$ cat src/rtl/permute_result_pkg.sv
// permute_result_pkg: result word layout and FSM states shared by the permute result accumulator
package permute_result_pkg;
    localparam int ECC_BIT    = 63;
    localparam int PCOEFF_LSB = 48;
    localparam int PCOEFF_W   = 13;
    localparam int SUM_W      = 48;

    typedef enum logic [1:0] {IDLE, ACCUM, DRAIN, EMIT} state_t;

    typedef struct packed {
        logic                ecc;
        logic [1:0]          rsvd;
        logic [PCOEFF_W-1:0] pcoeff;
        logic [SUM_W-1:0]    sum;
    } result_t;
endpackage

$ cat src/rtl/permute_result_adder.sv
// permute_result_adder: registered sum/count accumulators with a sticky carry-out flag
module permute_result_adder
    import permute_result_pkg::*;
#(
    parameter int SUM_WIDTH   = 64,
    parameter int COUNT_WIDTH = 32
) (
    input  logic                   clock,
    input  logic                   resetn,
    input  logic                   clear,
    input  logic                   add,
    input  logic [SUM_W-1:0]       sum_in,
    input  logic [PCOEFF_W-1:0]    pcoeff_in,
    output logic [SUM_WIDTH-1:0]   total_sum,
    output logic [COUNT_WIDTH-1:0] total_count,
    output logic                   overflow
);
    logic [SUM_WIDTH:0]   sum_next;
    logic [COUNT_WIDTH:0] count_next;

    assign sum_next   = {1'b0, total_sum} + {{(SUM_WIDTH + 1 - SUM_W){1'b0}}, sum_in};
    assign count_next = {1'b0, total_count} + {{(COUNT_WIDTH + 1 - PCOEFF_W){1'b0}}, pcoeff_in};

    always_ff @(posedge clock or negedge resetn) begin
        if (!resetn) begin
            total_sum   <= '0;
            total_count <= '0;
            overflow    <= 1'b0;
        end else if (clear) begin
            total_sum   <= '0;
            total_count <= '0;
            overflow    <= 1'b0;
        end else if (add) begin
            total_sum   <= sum_next[SUM_WIDTH-1:0];
            total_count <= count_next[COUNT_WIDTH-1:0];
            overflow    <= overflow | sum_next[SUM_WIDTH] | count_next[COUNT_WIDTH];
        end
    end
endmodule

$ cat src/rtl/permute_result_accumulator.sv
// permute_result_accumulator: per-top batch totalizer; PERMUTE_RESULT_ECC_ABORT_EN enables ECC abort/drain
module permute_result_accumulator
    import permute_result_pkg::*;
#(
    parameter int SUM_WIDTH     = 64,
    parameter int COUNT_WIDTH   = 32,
    parameter int BATCH_WIDTH   = 32,
    parameter int ECC_CNT_WIDTH = 16
) (
    input  logic                     clock,
    input  logic                     resetn,
    input  logic                     start,
    input  logic [BATCH_WIDTH-1:0]   batchSize,
    output logic                     busy,
    input  logic                     ivalid,
    output logic                     oready,
    input  logic [63:0]              summedDataPcoeffCountIn,
    output logic                     ovalid,
    input  logic                     iready,
    output logic [SUM_WIDTH-1:0]     totalSum,
    output logic [COUNT_WIDTH-1:0]   totalPcoeffCount,
    output logic [ECC_CNT_WIDTH-1:0] eccErrorCount,
    output logic                     sumOverflow,
    output logic                     eccAbort
);
    state_t                 state, state_next;
    result_t                word;
    logic [BATCH_WIDTH-1:0] batch_q, received, rcv_next;
    logic                   xfer, last, take, clear, unused_rsvd;

    assign word        = summedDataPcoeffCountIn;
    assign unused_rsvd = ^word.rsvd;
    assign oready      = state == ACCUM || state == DRAIN;
    assign ovalid      = state == EMIT;
    assign busy        = state != IDLE;
    assign xfer        = ivalid && oready;
    assign rcv_next    = received + BATCH_WIDTH'(1);
    assign last        = rcv_next == batch_q;
    assign clear       = state == IDLE && start;

`ifdef PERMUTE_RESULT_ECC_ABORT_EN
    assign take = xfer && state == ACCUM && !word.ecc;

    always_comb begin
        state_next = state;
        case (state)
            IDLE:  if (start) state_next = batchSize == '0 ? EMIT : ACCUM;
            ACCUM: if (xfer && (last || word.ecc)) state_next = last ? EMIT : DRAIN;
            DRAIN: if (xfer && last) state_next = EMIT;
            EMIT:  if (iready) state_next = IDLE;
            default: state_next = IDLE;
        endcase
    end

    always_ff @(posedge clock or negedge resetn) begin
        if (!resetn) eccAbort <= 1'b0;
        else if (clear) eccAbort <= 1'b0;
        else if (xfer && state == ACCUM && word.ecc) eccAbort <= 1'b1;
    end
`else
    assign take     = xfer;
    assign eccAbort = 1'b0;

    always_comb begin
        state_next = state;
        case (state)
            IDLE:  if (start) state_next = batchSize == '0 ? EMIT : ACCUM;
            ACCUM: if (xfer && last) state_next = EMIT;
            EMIT:  if (iready) state_next = IDLE;
            default: state_next = IDLE;
        endcase
    end
`endif

    always_ff @(posedge clock or negedge resetn) begin
        if (!resetn) begin
            state         <= IDLE;
            batch_q       <= '0;
            received      <= '0;
            eccErrorCount <= '0;
        end else begin
            state <= state_next;
            if (clear) begin
                batch_q       <= batchSize;
                received      <= '0;
                eccErrorCount <= '0;
            end else if (xfer) begin
                received <= rcv_next;
                if (word.ecc && !(&eccErrorCount))
                    eccErrorCount <= eccErrorCount + ECC_CNT_WIDTH'(1);
            end
        end
    end

    permute_result_adder #(
        .SUM_WIDTH  (SUM_WIDTH),
        .COUNT_WIDTH(COUNT_WIDTH)
    ) u_adder (
        .clock      (clock),
        .resetn     (resetn),
        .clear      (clear),
        .add        (take),
        .sum_in     (word.sum),
        .pcoeff_in  (word.pcoeff),
        .total_sum  (totalSum),
        .total_count(totalPcoeffCount),
        .overflow   (sumOverflow)
    );
endmodule

$ cat config.mk
export PLATFORM = ihp-sg13g2
export DESIGN_NAME = permute_result_accumulator
export DESIGN_NICKNAME = d
export VERILOG_FILES = /design/src/rtl/permute_result_pkg.sv /design/src/rtl/permute_result_adder.sv /design/src/rtl/permute_result_accumulator.sv
export SDC_FILE = /design/constraint.sdc
export NUM_CORES = 1
export LEC_CHECK = 0
export ABC_AREA = 1
export ABC_CLOCK_PERIOD_IN_PS = 4800
export BUFFER_PORTS_ARGS = -buffer_cell sg13g2_buf_4
export CORE_MARGIN = 20
export CORE_UTILIZATION = 55
export CTS_CLUSTER_DIAMETER = 50
export DETAILED_ROUTE_END_ITERATION = 8
export PLACE_DENSITY = 0.9
export SLEW_MARGIN = 15
export SYNTH_ARGS = -nofsm -noshare
export SYNTH_HDL_FRONTEND = slang
export SYNTH_SLANG_ARGS = --single-unit
$ cat constraint.sdc
create_clock -name clock -period 4.8 [get_ports clock]
set_input_delay 0.24 -clock clock [delete_from_list [all_inputs] [get_ports clock]]
set_output_delay 0.24 -clock clock [all_outputs]
set_load 0.005 [all_outputs]
$ cat ihp-sg13g2_excerpts/config.mk
# From ihp-sg13g2/config.mk (excerpt)
# A value set with ?= is a default, which the design's own settings replace.
export DONT_USE_CELLS += \
sg13g2_lgcp_1 \
sg13g2_sighold \
sg13g2_slgcp_1 \
sg13g2_dfrbp_2
export IO_PLACER_V ?= Metal2
export IO_PLACER_H ?= Metal3
export CORE_MARGIN ?= 17.5
export PLACE_DENSITY ?= 0.65
export MIN_ROUTING_LAYER    ?= Metal2
export MAX_ROUTING_LAYER    ?= Metal5
$ cat ihp-sg13g2_excerpts/tech.lef
# From ihp-sg13g2/lef/sg13g2_tech.lef (excerpt)
LAYER Metal1
  TYPE ROUTING ;
  DIRECTION HORIZONTAL ;
  PITCH 0.42 ;
  WIDTH 0.16 ;
END Metal1
LAYER Metal2
  TYPE ROUTING ;
  DIRECTION VERTICAL ;
  PITCH 0.48 ;
  WIDTH 0.20 ;
END Metal2
LAYER Metal3
  TYPE ROUTING ;
  DIRECTION HORIZONTAL ;
  PITCH 0.42 ;
  WIDTH 0.20 ;
END Metal3
LAYER Metal4
  TYPE ROUTING ;
  DIRECTION VERTICAL ;
  PITCH 0.48 ;
  WIDTH 0.20 ;
END Metal4
LAYER Metal5
  TYPE ROUTING ;
  DIRECTION HORIZONTAL ;
  PITCH 0.42 ;
  WIDTH 0.20 ;
END Metal5
# From ihp-sg13g2/lef/sg13g2_stdcell.lef (excerpt)
SITE CoreSite
  CLASS CORE ;
  SIZE 0.48 BY 3.78 ;
END CoreSite
$ cat ihp-sg13g2_excerpts/setRC.tcl
# From ihp-sg13g2/setRC.tcl (excerpt)
# Resistance in kohm and capacitance in pF, per um of wire. Final timing uses extracted values instead.
set_layer_rc -layer Metal2 -resistance 2.53519E-03 -capacitance 1.69121E-04
set_layer_rc -layer Metal3 -resistance 1.54329E-03 -capacitance 1.82832E-04
set_layer_rc -layer Metal4 -resistance 6.31424E-04 -capacitance 1.66454E-04
set_layer_rc -layer Metal5 -resistance 6.84051E-04 -capacitance 8.57431E-05
set_wire_rc -signal -resistance 2.07259E-03 -capacitance 1.73072E-04
set_wire_rc -clock -resistance 2.48603E-03 -capacitance 1.44812E-04
$ cat ihp-sg13g2_excerpts/cells.lib
/* An excerpt, not the whole library; the values are those that the flow read. Cells: for some kinds
   of gate, the type with the most total area after synthesis of run 1. It also covers part of the
   worst setup path after synthesis of run 1. Delay tables are given for some arcs of that path.
   Everything else is left out. */
/* ihp-sg13g2/lib/sg13g2_stdcell_typ_1p20V_25C.lib */
library (sg13g2_stdcell_typ_1p20V_25C) {
  delay_model : table_lookup;
  capacitive_load_unit (1,pf);
  leakage_power_unit : "1pW";
  time_unit : "1ns";
  voltage_unit : "1V";
  nom_temperature : 25;
  nom_voltage : 1.2;
  operating_conditions (sg13g2_stdcell_typ_1p20V_25C) {
    process : 1;
    temperature : 25;
    voltage : 1.2;
  }
  lu_table_template (TIMING_DELAY_7x7ds1) {
    variable_1 : input_net_transition;
    variable_2 : total_output_net_capacitance;
  }
  cell (sg13g2_a21oi_1) {
    area : 9.072;
    cell_leakage_power : 114.477;
    pin (Y) {
      direction : "output";
      function : "!((A1*A2)+B1)";
      max_capacitance : 0.3;
    }
    pin (A1) {
      direction : "input";
      capacitance : 0.00301392;
      rise_capacitance : 0.00298592;
      fall_capacitance : 0.00304192;
    }
    pin (A2) {
      direction : "input";
      capacitance : 0.00304949;
      rise_capacitance : 0.00309582;
      fall_capacitance : 0.00300316;
    }
    pin (B1) {
      direction : "input";
      capacitance : 0.00287829;
      rise_capacitance : 0.0029488;
      fall_capacitance : 0.00280779;
    }
  }
  cell (sg13g2_dfrbpq_1) {
    area : 48.9888;
    cell_leakage_power : 510.516;
    pin (Q) {
      direction : "output";
      function : "IQ";
      max_capacitance : 0.3;
      timing () {
        related_pin : "CLK";
        timing_sense : non_unate;
        timing_type : rising_edge;
        cell_rise (TIMING_DELAY_7x7ds1) {
          index_1 ("0.0186, 0.0966, 0.174, 0.3294, 0.6408, 1.263, 2.5074");
          index_2 ("0.001, 0.0234, 0.039, 0.0648, 0.108, 0.18, 0.3");
          values ( \
            "0.156312, 0.221556, 0.264872, 0.336742, 0.456284, 0.655461, 0.98727", \
            "0.193883, 0.259702, 0.303134, 0.374646, 0.494267, 0.693571, 1.02603", \
            "0.219552, 0.28525, 0.328671, 0.400172, 0.519756, 0.718981, 1.05283", \
            "0.258003, 0.323679, 0.367198, 0.438686, 0.558207, 0.75734, 1.0894", \
            "0.313349, 0.378983, 0.422406, 0.494019, 0.613563, 0.812697, 1.14462", \
            "0.389671, 0.455303, 0.498808, 0.570266, 0.689911, 0.889149, 1.22102", \
            "0.492522, 0.55849, 0.601935, 0.673454, 0.793027, 0.992345, 1.32417" \
          );
        }
      }
    }
    pin (CLK) {
      direction : "input";
      capacitance : 0.00276968;
      rise_capacitance : 0.00296935;
      fall_capacitance : 0.00253673;
    }
    pin (D) {
      direction : "input";
      capacitance : 0.00141962;
      rise_capacitance : 0.00140953;
      fall_capacitance : 0.00142972;
    }
    pin (RESET_B) {
      direction : "input";
      capacitance : 0.00508666;
      rise_capacitance : 0.00509659;
      fall_capacitance : 0.00507838;
    }
    ff (IQ,IQN) {
      clear : "RESET_B'";
      clocked_on : "CLK";
      next_state : "D";
    }
  }
  cell (sg13g2_nand2_1) {
    area : 7.2576;
    cell_leakage_power : 81.2456;
    pin (Y) {
      direction : "output";
      function : "!(A*B)";
      max_capacitance : 0.3;
    }
    pin (A) {
      direction : "input";
      capacitance : 0.00288593;
      rise_capacitance : 0.00292764;
      fall_capacitance : 0.00284422;
    }
    pin (B) {
      direction : "input";
      capacitance : 0.00297812;
      rise_capacitance : 0.00309603;
      fall_capacitance : 0.0028602;
    }
  }
  cell (sg13g2_nand2_2) {
    area : 10.8864;
    pin (Y) {
      direction : "output";
      function : "!(A*B)";
      max_capacitance : 0.6;
      timing () {
        related_pin : "A";
        timing_sense : negative_unate;
        timing_type : combinational;
        cell_fall (TIMING_DELAY_7x7ds1) {
          index_1 ("0.0186, 0.0966, 0.174, 0.3294, 0.6408, 1.263, 2.5074");
          index_2 ("0.001, 0.0468, 0.078, 0.1296, 0.216, 0.36, 0.6");
          values ( \
            "0.027759, 0.128487, 0.194985, 0.3049, 0.488909, 0.795165, 1.30555", \
            "0.0486642, 0.169885, 0.237191, 0.347275, 0.531201, 0.837848, 1.34838", \
            "0.0604594, 0.205843, 0.277278, 0.388975, 0.572965, 0.879277, 1.39052", \
            "0.0763355, 0.262417, 0.345925, 0.467489, 0.655471, 0.962134, 1.4726", \
            "0.099341, 0.346731, 0.452737, 0.598365, 0.809961, 1.12933, 1.64114", \
            "0.131764, 0.467953, 0.607116, 0.796369, 1.05556, 1.42464, 1.97195", \
            "0.178595, 0.631576, 0.82412, 1.07624, 1.41814, 1.88283, 2.53313" \
          );
        }
      }
    }
    pin (A) {
      direction : "input";
      capacitance : 0.00559162;
      rise_capacitance : 0.00568422;
      fall_capacitance : 0.00549903;
    }
    pin (B) {
      direction : "input";
      capacitance : 0.00571313;
      rise_capacitance : 0.00595231;
      fall_capacitance : 0.00547395;
    }
  }
  cell (sg13g2_nor2_1) {
    area : 7.2576;
    cell_leakage_power : 82.9235;
    pin (Y) {
      direction : "output";
      function : "!(A+B)";
      max_capacitance : 0.3;
    }
    pin (A) {
      direction : "input";
      capacitance : 0.00304068;
      rise_capacitance : 0.00301218;
      fall_capacitance : 0.00306918;
    }
    pin (B) {
      direction : "input";
      capacitance : 0.00291906;
      rise_capacitance : 0.00299277;
      fall_capacitance : 0.00284534;
    }
  }
  cell (sg13g2_o21ai_1) {
    area : 9.072;
    pin (Y) {
      direction : "output";
      function : "!((A1+A2)*B1)";
      max_capacitance : 0.3;
      timing () {
        related_pin : "A2";
        timing_sense : negative_unate;
        timing_type : combinational;
        cell_rise (TIMING_DELAY_7x7ds1) {
          index_1 ("0.0186, 0.0966, 0.174, 0.3294, 0.6408, 1.263, 2.5074");
          index_2 ("0.001, 0.0234, 0.039, 0.0648, 0.108, 0.18, 0.3");
          values ( \
            "0.0584838, 0.216364, 0.323736, 0.501108, 0.797254, 1.29094, 2.11355", \
            "0.0878974, 0.251992, 0.359716, 0.537206, 0.834034, 1.32767, 2.1505", \
            "0.108542, 0.286795, 0.394957, 0.572486, 0.869307, 1.3633, 2.186", \
            "0.138326, 0.351492, 0.466028, 0.646014, 0.942668, 1.43697, 2.25916", \
            "0.182284, 0.454787, 0.590403, 0.787454, 1.09313, 1.58775, 2.4096", \
            "0.246029, 0.602823, 0.773941, 1.01491, 1.36082, 1.8818, 2.7062", \
            "0.341258, 0.812032, 1.03885, 1.34698, 1.78162, 2.39048, 3.28783" \
          );
        }
      }
    }
    pin (A1) {
      direction : "input";
      capacitance : 0.00337155;
      rise_capacitance : 0.00346418;
      fall_capacitance : 0.00327892;
    }
    pin (A2) {
      direction : "input";
      capacitance : 0.0033406;
      rise_capacitance : 0.00352754;
      fall_capacitance : 0.00315366;
    }
    pin (B1) {
      direction : "input";
      capacitance : 0.00320963;
      rise_capacitance : 0.00329962;
      fall_capacitance : 0.00311964;
    }
  }
}
Use of the excerpt's cells after synthesis of run 1 --
Instances and area:
- dfrbpq_1 | number 179, total area 8769.0 µm²
- nand2_1 | number 249, total area 1807.1 µm²
- nor2_1 | number 193, total area 1400.7 µm²
- a21oi_1 | number 146, total area 1324.5 µm²
- o21ai_1 | number 144, total area 1306.4 µm²
- nand2_2 | number 3, total area 32.7 µm²
- other types (23) | number 581, total area 5007.7 µm²
- total | number 1495, total area 19648.1 µm²

Slew, load and delay along the worst setup path after synthesis of run 1 --
OpenSTA, ideal clock, no wires.
Start of the path: path kind reg2reg, clock arrival at the launching flip-flop 0.0000 ns
Arc by arc:
- dfrbpq_1 | pins CLK->Q, edge in and out rise->rise, input transition 0.0000 ns, output load 0.0173 pF, cell delay 0.1948 ns, arrival at the output 0.1948 ns
- buf_16 | pins A->X, edge in and out rise->rise, input transition 0.0798 ns, output load 0.0232 pF, cell delay 0.0900 ns, arrival at the output 0.2848 ns
- nand3_1 | pins A->Y, edge in and out rise->fall, input transition 0.0227 ns, output load 0.0130 pF, cell delay 0.1186 ns, arrival at the output 0.4035 ns
- nor2_2 | pins B->Y, edge in and out fall->rise, input transition 0.1320 ns, output load 0.0139 pF, cell delay 0.1080 ns, arrival at the output 0.5114 ns
- nand4_1 | pins A->Y, edge in and out rise->fall, input transition 0.0919 ns, output load 0.0101 pF, cell delay 0.1572 ns, arrival at the output 0.6686 ns
- nand3b_1 | pins A_N->Y, edge in and out fall->fall, input transition 0.1523 ns, output load 0.0105 pF, cell delay 0.1804 ns, arrival at the output 0.8489 ns
- nor2_2 | pins B->Y, edge in and out fall->rise, input transition 0.1158 ns, output load 0.0139 pF, cell delay 0.1036 ns, arrival at the output 0.9525 ns
- nand4_1 | pins A->Y, edge in and out rise->fall, input transition 0.0889 ns, output load 0.0101 pF, cell delay 0.1560 ns, arrival at the output 1.1086 ns
- nand3b_1 | pins A_N->Y, edge in and out fall->fall, input transition 0.1521 ns, output load 0.0105 pF, cell delay 0.1803 ns, arrival at the output 1.2889 ns
- nor2_2 | pins B->Y, edge in and out fall->rise, input transition 0.1158 ns, output load 0.0139 pF, cell delay 0.1036 ns, arrival at the output 1.3924 ns
- nand4_1 | pins A->Y, edge in and out rise->fall, input transition 0.0889 ns, output load 0.0095 pF, cell delay 0.1508 ns, arrival at the output 1.5432 ns
- nand3b_1 | pins A_N->Y, edge in and out fall->fall, input transition 0.1457 ns, output load 0.0134 pF, cell delay 0.1963 ns, arrival at the output 1.7395 ns
- nor2_2 | pins B->Y, edge in and out fall->rise, input transition 0.1381 ns, output load 0.0109 pF, cell delay 0.0977 ns, arrival at the output 1.8372 ns
- nand4_1 | pins A->Y, edge in and out rise->fall, input transition 0.0820 ns, output load 0.0130 pF, cell delay 0.1771 ns, arrival at the output 2.0143 ns
- nand3b_1 | pins A_N->Y, edge in and out fall->fall, input transition 0.1800 ns, output load 0.0105 pF, cell delay 0.1869 ns, arrival at the output 2.2012 ns
- nor2_2 | pins B->Y, edge in and out fall->rise, input transition 0.1158 ns, output load 0.0110 pF, cell delay 0.0927 ns, arrival at the output 2.2939 ns
- nand3_1 | pins A->Y, edge in and out rise->fall, input transition 0.0783 ns, output load 0.0134 pF, cell delay 0.1439 ns, arrival at the output 2.4378 ns
- nor2_2 | pins B->Y, edge in and out fall->rise, input transition 0.1382 ns, output load 0.0051 pF, cell delay 0.0740 ns, arrival at the output 2.5118 ns
- xnor2_1 | pins B->Y, edge in and out rise->rise, input transition 0.0600 ns, output load 0.0087 pF, cell delay 0.1096 ns, arrival at the output 2.6214 ns
- xor2_1 | pins B->X, edge in and out rise->rise, input transition 0.1065 ns, output load 0.0029 pF, cell delay 0.1200 ns, arrival at the output 2.7413 ns
- nand4_1 | pins A->Y, edge in and out rise->fall, input transition 0.0542 ns, output load 0.0028 pF, cell delay 0.0841 ns, arrival at the output 2.8254 ns
- nand3_1 | pins A->Y, edge in and out fall->rise, input transition 0.0752 ns, output load 0.0057 pF, cell delay 0.0591 ns, arrival at the output 2.8845 ns
- nand2_2 | pins A->Y, edge in and out rise->fall, input transition 0.0476 ns, output load 0.0092 pF, cell delay 0.0548 ns, arrival at the output 2.9393 ns
- o21ai_1 | pins A2->Y, edge in and out fall->rise, input transition 0.0451 ns, output load 0.0014 pF, cell delay 0.0714 ns, arrival at the output 3.0107 ns
At the end point: arrival time 3.0107 ns, required time 4.6728 ns, path slack 1.6622 ns

==> results of run 1 <==
==> cells in the mapped netlist, types with 2 or more instances <==
library cell,n
a21o_1,10
a21oi_1,146
a221oi_1,6
and2_1,17
buf_1,37
dfrbpq_1,179
inv_1,226
nand2_1,249
nand2_2,3
nand2b_1,33
nand3_1,64
nand3b_1,10
nand4_1,20
nor2_1,193
nor2_2,7
nor2b_1,30
nor3_1,32
nor3_2,2
nor4_1,12
o21ai_1,144
xnor2_1,32
xor2_1,36
==> stage by stage <==
stage               hold slack (ns)  util (%)  setup WS [ns]
floorplan                     0.268         -           1.66
global placement              0.277      65.7           1.30
detailed placement            0.286      65.7           1.05
CTS                         0.00532      70.2          0.983
global route                 0.0110      70.2          0.527
finish                       0.0347      70.2          0.899
==> cells by family after synthesis <==
family	count (synthesis)	synth area share, %
flip-flops	179	44.6
AO/OA/AOI/OAI	307	14.5
buffers and inverters	265	7.98
XOR/XNOR	68	5.02
multiplexers	1	0.0923
other	1	0.0369
AND/OR/NAND/NOR	674	27.7
==> worst min path at each step <==
stage,from,endpoint,slack [ns],depth (start not counted)
detailed placement,received[15],received[15],0.29,2
global route,batchSize[28],batch_q[28],0.01,3
CTS,start,u_adder.total_sum[0],0.005,2
finish,start,u_adder.total_sum[0],0.03,2
global placement,received[21],received[21],0.28,2
floorplan,received[15],received[15],0.27,2
==> per-layer routing <==
metal   track usage (%)  vias up  share of wire (%)
Metal3             17.0      372                 43
Metal4            0.244        4                4.3
Metal2             28.0     4901                 52
Metal1                -     5550                  -
Metal5                0        -               0.18
==> area by class of cell <==
class	instances	area, µm²	share of cell area [%]
Multi-Input combinational cell	1050	9300	37.9
Sequential cell	179	8770	35.7
Timing Repair Buffer	290	3660	14.9
Clock buffer	49	1500	6.13
Inverter	226	1230	5.01
Clock inverter	13	70.8	0.288
Tie cell	1	7.26	0.0296
==> sequential cells by signal (all words and copies together), names as in the netlist <==
register / count
received: 32
batch_q: 32
u_adder.total_count: 32
u_adder.total_sum: 64
eccErrorCount: 16
state: 2
u_adder.overflow: 1
==> worst register-to-register path: stages (launching register included) <==
cell and delay (ns):
dfrbpq_1 0.25, nand3_1 0.20, nor2_2 0.15, nand4_1 0.23, nand3b_1 0.22, nor2_2 0.13, nand4_1 0.19, nand3b_1 0.21
nor2_2 0.14, nand4_1 0.20, nand3b_1 0.23, nor2_2 0.12, nand4_1 0.22, nand3b_1 0.20, nor2_2 0.12, nand3_1 0.17
nor2_2 0.08, xnor2_1 0.14, xor2_1 0.14, nand4_1 0.16, nand3_1 0.09, nand2_2 0.07, o21ai_1 0.11
==> report_power, final <==
group          internal, mW  total (mW)  switching [mW]
registers              2.62        2.86           0.238
clock network         0.997        1.48           0.487
logic                 0.829        1.97            1.14
total                  4.44        6.31            1.87
==> flow_summary.json, run 1 <==
{
  "cts_tree": "built",
  "power_mw": 6.31,
  "dieArea_mm2": 0.0524,
  "endpoint_kind": "flop",
  "synth_seq_cells": 179,
  "path_depth": 22,
  "grt_pass1_vias": 10500,
  "tapCellCount": 0,
  "outcome": "finished, violations left",
  "r2r_start": "received[0]",
  "fin_area_mm2": 0.0245,
  "reg2reg_to": "state[1]",
  "slew_viol_final": 0,
  "synth_top_area_share_pct": 44.6,
  "final_layout_size_suffix_gt1_share_pct": 15.2,
  "drc": 0,
  "place_congestion": 0.533,
  "synth_seq_area_share_pct": 44.6,
  "ant_nets": 0,
  "drtIter0Drc": 609,
  "cts.sinks": 179,
  "hpwlAfterDp_um": 34700,
  "fillers": 1658,
  "synth_area_leaders": "dfrbpq_1 45%, nand2_1 9.2%, nor2_1 7.1%",
  "antenna_cells": 0,
  "ys.warnings.count": 1,
  "synth.avg_cell_area_um2": 13.1,
  "arrival_ns": 4.13,
  "critPathCapture": "state[1]",
  "grt_pass1_wl_um": 68400,
  "worstMarginPinSlew_ns": 0.401,
  "rsz0062_at_grt": "no",
  "crit_start": "received[0]",
  "cts_setup_buffers": 0,
  "max_slew_margin_pct": 84.0,
  "synthToLayoutAreaGrowth_pct": 24.9,
  "leakage_nw": 827,
  "r2r_cells": 22,
  "path_cells": "nand3_1 > nor2_2 > nand4_1 > nand3b_1 > nor2_2 > nand4_1 > nand3b_1 > nor2_2 > nand4_1 > nand3b_1 > nor2_2 > nand4_1 > nand3b_1 > nor2_2 > nand3_1 > nor2_2 > xnor2_1 > xor2_1 > nand4_1 > nand3_1 > nand2_2 > o21ai_1",
  "placed_cells": 1746,
  "fmax_ghz": 0.256,
  "clockRootBuffer": "buf_8",
  "cts.hold.buffers_added": 0,
  "nets": 1898,
  "crit_buf_inv": 0,
  "min_period_over_period_pct": 81.3,
  "crit_path_top_delay_cell": "dfrbpq_1",
  "wl_metal2_um": 22700,
  "synth_area_mm2": 0.0196,
  "core_area_mm2": 0.0349,
  "grt_overflow_total": 0,
  "finalSetupViolCount": 0,
  "period_minus_slack_ns": 3.90,
  "crit_fanout": 6,
  "cts_resized": 0,
  "grt_usage_pct": 11.0,
  "clk_latency_ns": 0.37,
  "hold_violations": 0,
  "placed_cell_area_mm2": 0.0230,
  "synth_cell_types": 29,
  "rows": 49,
  "skew_ns": 0.00567,
  "finalWirelength_um": 43800,
  "tns_ns": 0,
  "cts_buffers": 49,
  "io_buffers": 214,
  "drv_fanout": 1,
  "synthFlopType": "dfrbpq_1",
  "io-pin-count": 218,
  "chipWidth_um": 229,
  "initial_core_util_pct": 56.2,
  "p_per_area_mw_per_mm2": 257,
  "viasPerCell": 5.99,
  "htree_levels": 5,
  "clk_path_buf_depth": 3,
  "wire_per_inst_um": 24.2,
  "crit_type": "flop to flop",
  "critPathRequiredTime_ns": 5.03,
  "routed-wl-metal3_um": 19000,
  "yosys.area.top_type": "dfrbpq_1",
  "vias": 10800,
  "clkSlewWorstSetupHoldPaths_ns": 0.03,
  "final_common_cell": "nand2_1",
  "cap_violations": 0,
  "layout_common_cells": "249 x nand2_1, 239 x inv_1, 214 x buf_4, 193 x nor2_1, 179 x dfrbpq_1",
  "violations": "max-fanout violations",
  "fin_cells": 1808,
  "die_h_um": 229,
  "r2r_slack_ns": 0.90,
  "crit_top_cell": "nor2_2",
  "crit_family": "simple AND/OR/NAND/NOR gates",
  "ir_worst_vdd_mv": 4.13,
  "synthCells": 1495,
  "grt_max_degree": 17,
  "wl_metal4_um": 1900,
  "antenna_found_initial": 0,
  "crit_path_start_kind": "flop",
  "syn_nets": 1596,
  "hp-class": "primary input to flop",
  "crit_path_max_incr_delay_ns": 0.25,
  "drtPass1Iterations": 4
}
Note: power is estimated with default switching activity, not from simulation.
==> run 2, diff against run 1 <==
ABC_CLOCK_PERIOD_IN_PS = 3620   (was 4800)
clock period = 3.62 ns   (was 4.8 ns; I/O delays follow)
==> run 2 against run 1 <==
Design area grew 5.2%. The run ends with max-fanout violations, negative setup slack unresolved. Routed wire length rose by 13%. Critical path depth up 19. Via count grew 8.3%. Clock skew increased by 0.0021 ns. Highest routed layer unchanged. Combinational power up 46%. Power increased by 37%. Global-route usage increased by 0.35 points.
==> flow_summary.json, run 2 (synthesis gave the netlist of run 1 again) <==
{
  "cap_violations": 0,
  "outcome": "finished, violations left",
  "cts_buffers": 49,
  "grt_usage_pct": 11.4,
  "critPathRequiredTime_ns": 3.87,
  "endpoint_kind": "flop",
  "max_slew_margin_pct": 84.9,
  "leakage_nw": 785,
  "cts.sinks": 179,
  "final_common_cell": "inv_1",
  "hold-worst-slack_ns": 0.0173,
  "hpwlAfterDp_um": 35400,
  "nets": 2024,
  "chipWidth_um": 229,
  "crit_path_max_incr_delay_ns": 0.20,
  "clkSlewWorstSetupHoldPaths_ns": 0.03,
  "hp-class": "primary input to flop",
  "finalSetupViolCount": 2,
  "p_per_area_mw_per_mm2": 336,
  "drc": 0,
  "drtIter0Drc": 759,
  "viasPerCell": 6.06,
  "cts_tree": "built",
  "layout_common_cells": "238 x inv_1, 237 x nand2_1, 214 x buf_4, 193 x nor2_1, 177 x dfrbpq_1",
  "rows": 49,
  "crit_top_cell": "buf_1",
  "arrival_ns": 4.01,
  "vias": 11700,
  "die_h_um": 229,
  "pwr-share-clk_pct": 22.9,
  "min_period_over_period_pct": 104,
  "dieArea_mm2": 0.0524,
  "grt_pass1_wl_um": 70200,
  "largest_reg_flops": 64,
  "p_switching_mw": 2.67,
  "ant_nets": 0,
  "slew_viol_final": 0,
  "placed_cells": 1750,
  "antenna_found_initial": 0,
  "drtPass1Iterations": 5,
  "combPwrFrac_pct": 33.2,
  "crit_type": "flop to flop",
  "internal_power_mw": 6.00,
  "crit_path_top_delay_cell": "dfrbpq_2",
  "dp_slack_ns": 0.0550,
  "grt_max_degree": 17,
  "wire_per_inst_um": 25.5,
  "clk_path_buf_depth": 3,
  "skew_ns": 0.00776,
  "setup_slack_ns": -0.141,
  "worstMarginPinSlew_ns": 0.380,
  "hold_violations": 0,
  "io_buffers": 214,
  "fillers": 1504,
  "ir_worst_vdd_mv": 9.01,
  "p_seq_share_pct": 43.9,
  "clockRootBuffer": "buf_8",
  "fmax_ghz": 0.266,
  "initial_core_util_pct": 56.2,
  "htree_levels": 5,
  "rsz0062_at_grt": "yes",
  "grt_pass1_vias": 10600,
  "io-pin-count": 218,
  "crit_fanout": 4,
  "place_congestion": 0.540,
  "antenna_cells": 0,
  "core_area_mm2": 0.0349,
  "regMostFlops": "u_adder.total_sum",
  "clk_latency_ns": 0.37,
  "switching_share_pct": 30.8,
  "finalWirelength_um": 49400,
  "grt_overflow_total": 0,
  "period_minus_slack_ns": 3.76,
  "synthToLayoutAreaGrowth_pct": 31.4,
  "fin_cells": 1934,
  "final_layout_size_suffix_gt1_share_pct": 15.3,
  "drv_fanout": 1,
  "violations": "max-fanout violations, negative setup slack",
  "crit_path_start_kind": "flop",
  "tapCellCount": 0
}
## run 2: cell count changes in the layout (fill, tap and decap cells not counted), sizes merged
| cell | before | now |
|---|---|---|
| buf | 339 | 434 |
| dlygate4sd3 | 0 | 31 |
## run 2: metrics by stage
stage / util, % / total power, mW / cell area, µm² / TNS [ns]
6_report: 73.9 / 8.67 / 25800 / -0.264
4_1_cts: 71.8 / 8.43 / 25100 / 0
3_5_place_dp: 65.8 / 6.41 / 23000 / 0
3_3_place_gp: 65.8 / 6.29 / 23000 / 0
2_1_floorplan: - / 5.34 / 19600 / 0
5_1_grt: 73.9 / 9.09 / 25800 / -2.11
## run 2: repair_timing
action,CTS,global route
endpoints found under the hold margin,34,0
resized for setup,0,21
setup buffers,0,95
hold buffers,31,0
endpoints found under the setup margin,0,27
## run 2: worst paths after layout
kind                                        startpoint                endpoint  slack [ns]  depth (start not counted)
setup / recovery                  u_adder.total_sum[1]    u_adder.total_sum[4]       -0.14                         41
hold reg to reg                            received[9]             received[9]        0.29                          2
min in group asynchronous                       resetn        eccErrorCount[8]        0.39                          2
hold / removal             summedDataPcoeffCountIn[48]  u_adder.total_count[0]        0.02                          3
setup reg to reg                  u_adder.total_sum[1]    u_adder.total_sum[4]       -0.14                         41
max in group asynchronous                       resetn    u_adder.total_sum[2]        2.35                          6
## run 2: critical path, delay by kind of cell, from the launching register on
family                 cells  cell delay (ns)
XOR/XNOR                   1             0.15
flip-flops                 1             0.20
buffers and inverters     34             2.70
AO/OA/AOI/OAI              1             0.09
AND/OR/NAND/NOR            5             0.50
## run 2: per-layer routing
layer	wire [µm]	vias to the layer above	GRT usage [%]
Metal5	12	-	0
Metal4	4090	8	0.615
Metal3	20400	580	16.9
Metal2	24900	5336	29.4
Metal1	-	5802	-
## run 2: power by group through the flow
stage	Sequential (mW)	Clock [mW]	Combinational, mW
finish	3.81	1.98	2.88
global route	3.86	2.07	3.16
CTS	3.79	1.98	2.65
detailed placement	3.81	0	2.60
global placement	3.79	0	2.50
floorplan	3.72	0	1.61
## run 2: layout make-up
type	instances	area, µm²	share of cell area [%]
clock buffers	49	1500	5.83
clock inverters	13	70.8	0.274
inverters	226	1230	4.77
multi-input cells	1050	9380	36.3
flip-flops and latches	179	8770	34.0
tie cells	1	7.26	0.0281
repair buffers	416	4860	18.8
==> run 3, diff against run 2 <==
ABC_AREA = default   (was 1)
CORE_MARGIN = default   (was 20)
PLACE_DENSITY = 0.88   (was 0.9)
==> run 3 against run 2 <==
Routed wire length rose by 9.8%. Die area rose by 14%. Count of clock-buffer cells in the layout did not move. Clock power rose by 2%. Area after synthesis rose by 23%. Clock skew rose by 0.013 ns. Core utilization fell by 9.9 points. Global-route usage rose by 0.29 points. Largest power group unchanged. Register-to-register slack improved by 0.76 ns. Synthesized cell count rose by 17%. The flow finishes with violations (max-fanout violations). Combinational power fell by 14%.
==> flow_summary.json, run 3 <==
{
  "hpwlAfterDp_um": 40300,
  "tns_ns": 0,
  "tapCellCount": 0,
  "fmax_ghz": 0.333,
  "final_layout_size_suffix_gt1_share_pct": 14.8,
  "rsz0062_at_grt": "no",
  "crit_type": "flop to flop",
  "grt_overflow_total": 0,
  "slew_viol_final": 0,
  "finalSetupViolCount": 0,
  "crit_fanout": 7,
  "grt_pass1_wl_um": 84500,
  "reg2reg_to": "state[1]",
  "synth_seq_area_share_pct": 36.2,
  "r2r_cells": 12,
  "grt_usage_pct": 11.7,
  "wire_per_inst_um": 28.3,
  "drv_fanout": 1,
  "worstHoldStart": "summedDataPcoeffCountIn[48]",
  "yosysMostFrequentCell": "o21ai_1",
  "cts_tree": "built",
  "hold_violations": 0,
  "skew_ns": 0.0210,
  "regMostFlops": "u_adder.total_sum",
  "endpoint_kind": "flop",
  "drtPass1Iterations": 5,
  "nets": 2004,
  "min_period_over_period_pct": 83.0,
  "drc": 0,
  "drtIter0Drc": 988,
  "synth_area_mm2": 0.0242,
  "worstMarginPinSlew_ns": 0.495,
  "synth_seq_cells": 179,
  "rows": 55,
  "critPathRequiredTime_ns": 3.88,
  "io-pin-count": 218,
  "clkSlewWorstSetupHoldPaths_ns": 0.03,
  "arrival_ns": 3.26,
  "metal3_usage_pct": 16.8,
  "grt_use_metal4_pct": 0.686,
  "p_per_area_mw_per_mm2": 294,
  "dp_slack_ns": 0.851,
  "clk_path_buf_depth": 3,
  "synthCells": 1748,
  "final_common_cell": "buf_4",
  "io_buffers": 214,
  "antenna_found_initial": 0,
  "htree_levels": 5,
  "crit_path_start_kind": "flop",
  "synth_top_area_share_pct": 36.2,
  "synth_cell_types": 41,
  "finalWirelength_um": 54300,
  "initial_core_util_pct": 55.7,
  "place_congestion": 0.554,
  "clk_latency_ns": 0.38,
  "synth.avg_cell_area_um2": 13.9,
  "antenna_cells": 0,
  "yosys.area.top_type": "dfrbpq_1",
  "cts_buffers": 49,
  "ant_nets": 0,
  "violations": "max-fanout violations",
  "grt_use_metal2_pct": 30.7,
  "outcome": "finished, violations left",
  "crit_start": "received[3]",
  "vias": 12900,
  "largest_reg_flops": 64,
  "grt.busiest_layer": "Metal2",
  "layout_common_cells": "214 x buf_4, 212 x o21ai_1, 179 x dfrbpq_1, 169 x nand2_1, 143 x nor2_1",
  "dieArea_mm2": 0.0599,
  "r2r_slack_ns": 0.62,
  "synth_area_leaders": "dfrbpq_1 36%, o21ai_1 7.9%, xnor2_1 5.6%",
  "ir_worst_vdd_mv": 5.02,
  "hp-class": "primary input to flop",
  "synthFlopType": "dfrbpq_1",
  "syn_nets": 1849,
  "clockRootBuffer": "buf_8",
  "cap_violations": 0,
  "core_area_mm2": 0.0435,
  "die_h_um": 245,
  "chipWidth_um": 245,
  "max_slew_margin_pct": 80.2,
  "hold_depth": 4,
  "synthToLayoutAreaGrowth_pct": 14.9,
  "ys.warnings.count": 1,
  "viasPerCell": 6.74,
  "r2r_start": "received[3]",
  "min_to": "u_adder.total_count[0]",
  "grt_pass1_vias": 12300,
  "setup_slack_ns": 0.617,
  "grt_max_degree": 17,
  "cts.sinks": 179,
  "period_minus_slack_ns": 3.00,
  "leakage_nw": 1200,
  "synthTopCellsByCount": "212 x o21ai_1, 179 x dfrbpq_1, 171 x buf_1, 169 x nand2_1, 143 x nor2_1"
}
## run 3: cell types whose count changed after synthesis, sizes merged, moves of 46 or more
cell   previous run  this run
inv             226        74
nand2           252       171
nor2            200       146
o21ai           144       212
buf              39       248
a21oi           146       100
xnor2            32        93
## run 3: power by group
part | total [mW] | switching, mW | internal, mW
Clock | 2.02 | 0.695 | 1.32
Combinational | 2.47 | 1.26 | 1.20
Sequential | 3.70 | 0.421 | 3.28
Total | 8.19 | 2.38 | 5.81
## run 3: cell type report
class                   instances  area, µm²
multi-input cells            1246      12700
clock buffers                  49       1500
flip-flops and latches        179       8770
fillers                      2127      15700
inverters                      74        403
clock inverters                13       70.8
repair buffers                352       4420
tie cells                       1       7.26
## run 3: what timing repair did
| item | in CTS | in global routing |
|---|---|---|
| resized for setup | 0 | 0 |
| setup buffers | 0 | 0 |
| hold buffers | 34 | 0 |
| endpoints found under the hold margin | 33 | 0 |
## run 3: worst max-delay path by stage
stage | depth (start not counted) | to | slack, ns
after global placement | 13 | u_adder.total_sum[60] | 0.92
after detailed placement | 12 | state[1] | 0.85
after CTS | 12 | state[1] | 0.76
final | 12 | state[1] | 0.62
after floorplan | 18 | state[1] | 1.25
after global routing | 12 | state[1] | 0.48
## run 3: cell families after synthesis
family | synth area share (%)
AOI/OAI and AO/OA | 15.6
xor gates and xnor gates | 8.99
buffers and inverters | 11.5
DFF | 36.2
muxes | 3.30
other | 0.0300
and+or+nand+nor | 24.3
## run 3: worst max-delay path: stages (launching register included)
cell      delay, ns
dfrbpq_1       0.25
and4_2         0.26
and4_2         0.22
nand4_1        0.28
nor4_2         0.32
nand4_1        0.45
nor2_2         0.22
and3_2         0.22
nor2b_2        0.05
nor4_1         0.24
a21oi_2        0.07
nor4_2         0.19
or2_1          0.11
## run 3: through the flow
step	power [mW]	cell area [µm²]	instances	util [%]	hold WS, ns
after floorplan	5.30	24200	1748	-	0.257
after global placement	6.00	25700	1818	59.1	0.299
after detailed placement	6.13	25700	1818	59.1	0.307
after CTS	8.17	27800	1914	64.0	0.0353
after global routing	8.59	27800	1914	64.0	0.0516
final	8.19	27800	1914	64.0	0.0630
## run 3: routing by layer
layer	vias to the layer above	wire length (µm)	share of wire, %
Metal5	-	34	0.063
Metal4	8	3620	6.7
Metal3	617	22300	41
Metal2	5982	28300	52
Metal1	6286	-	-
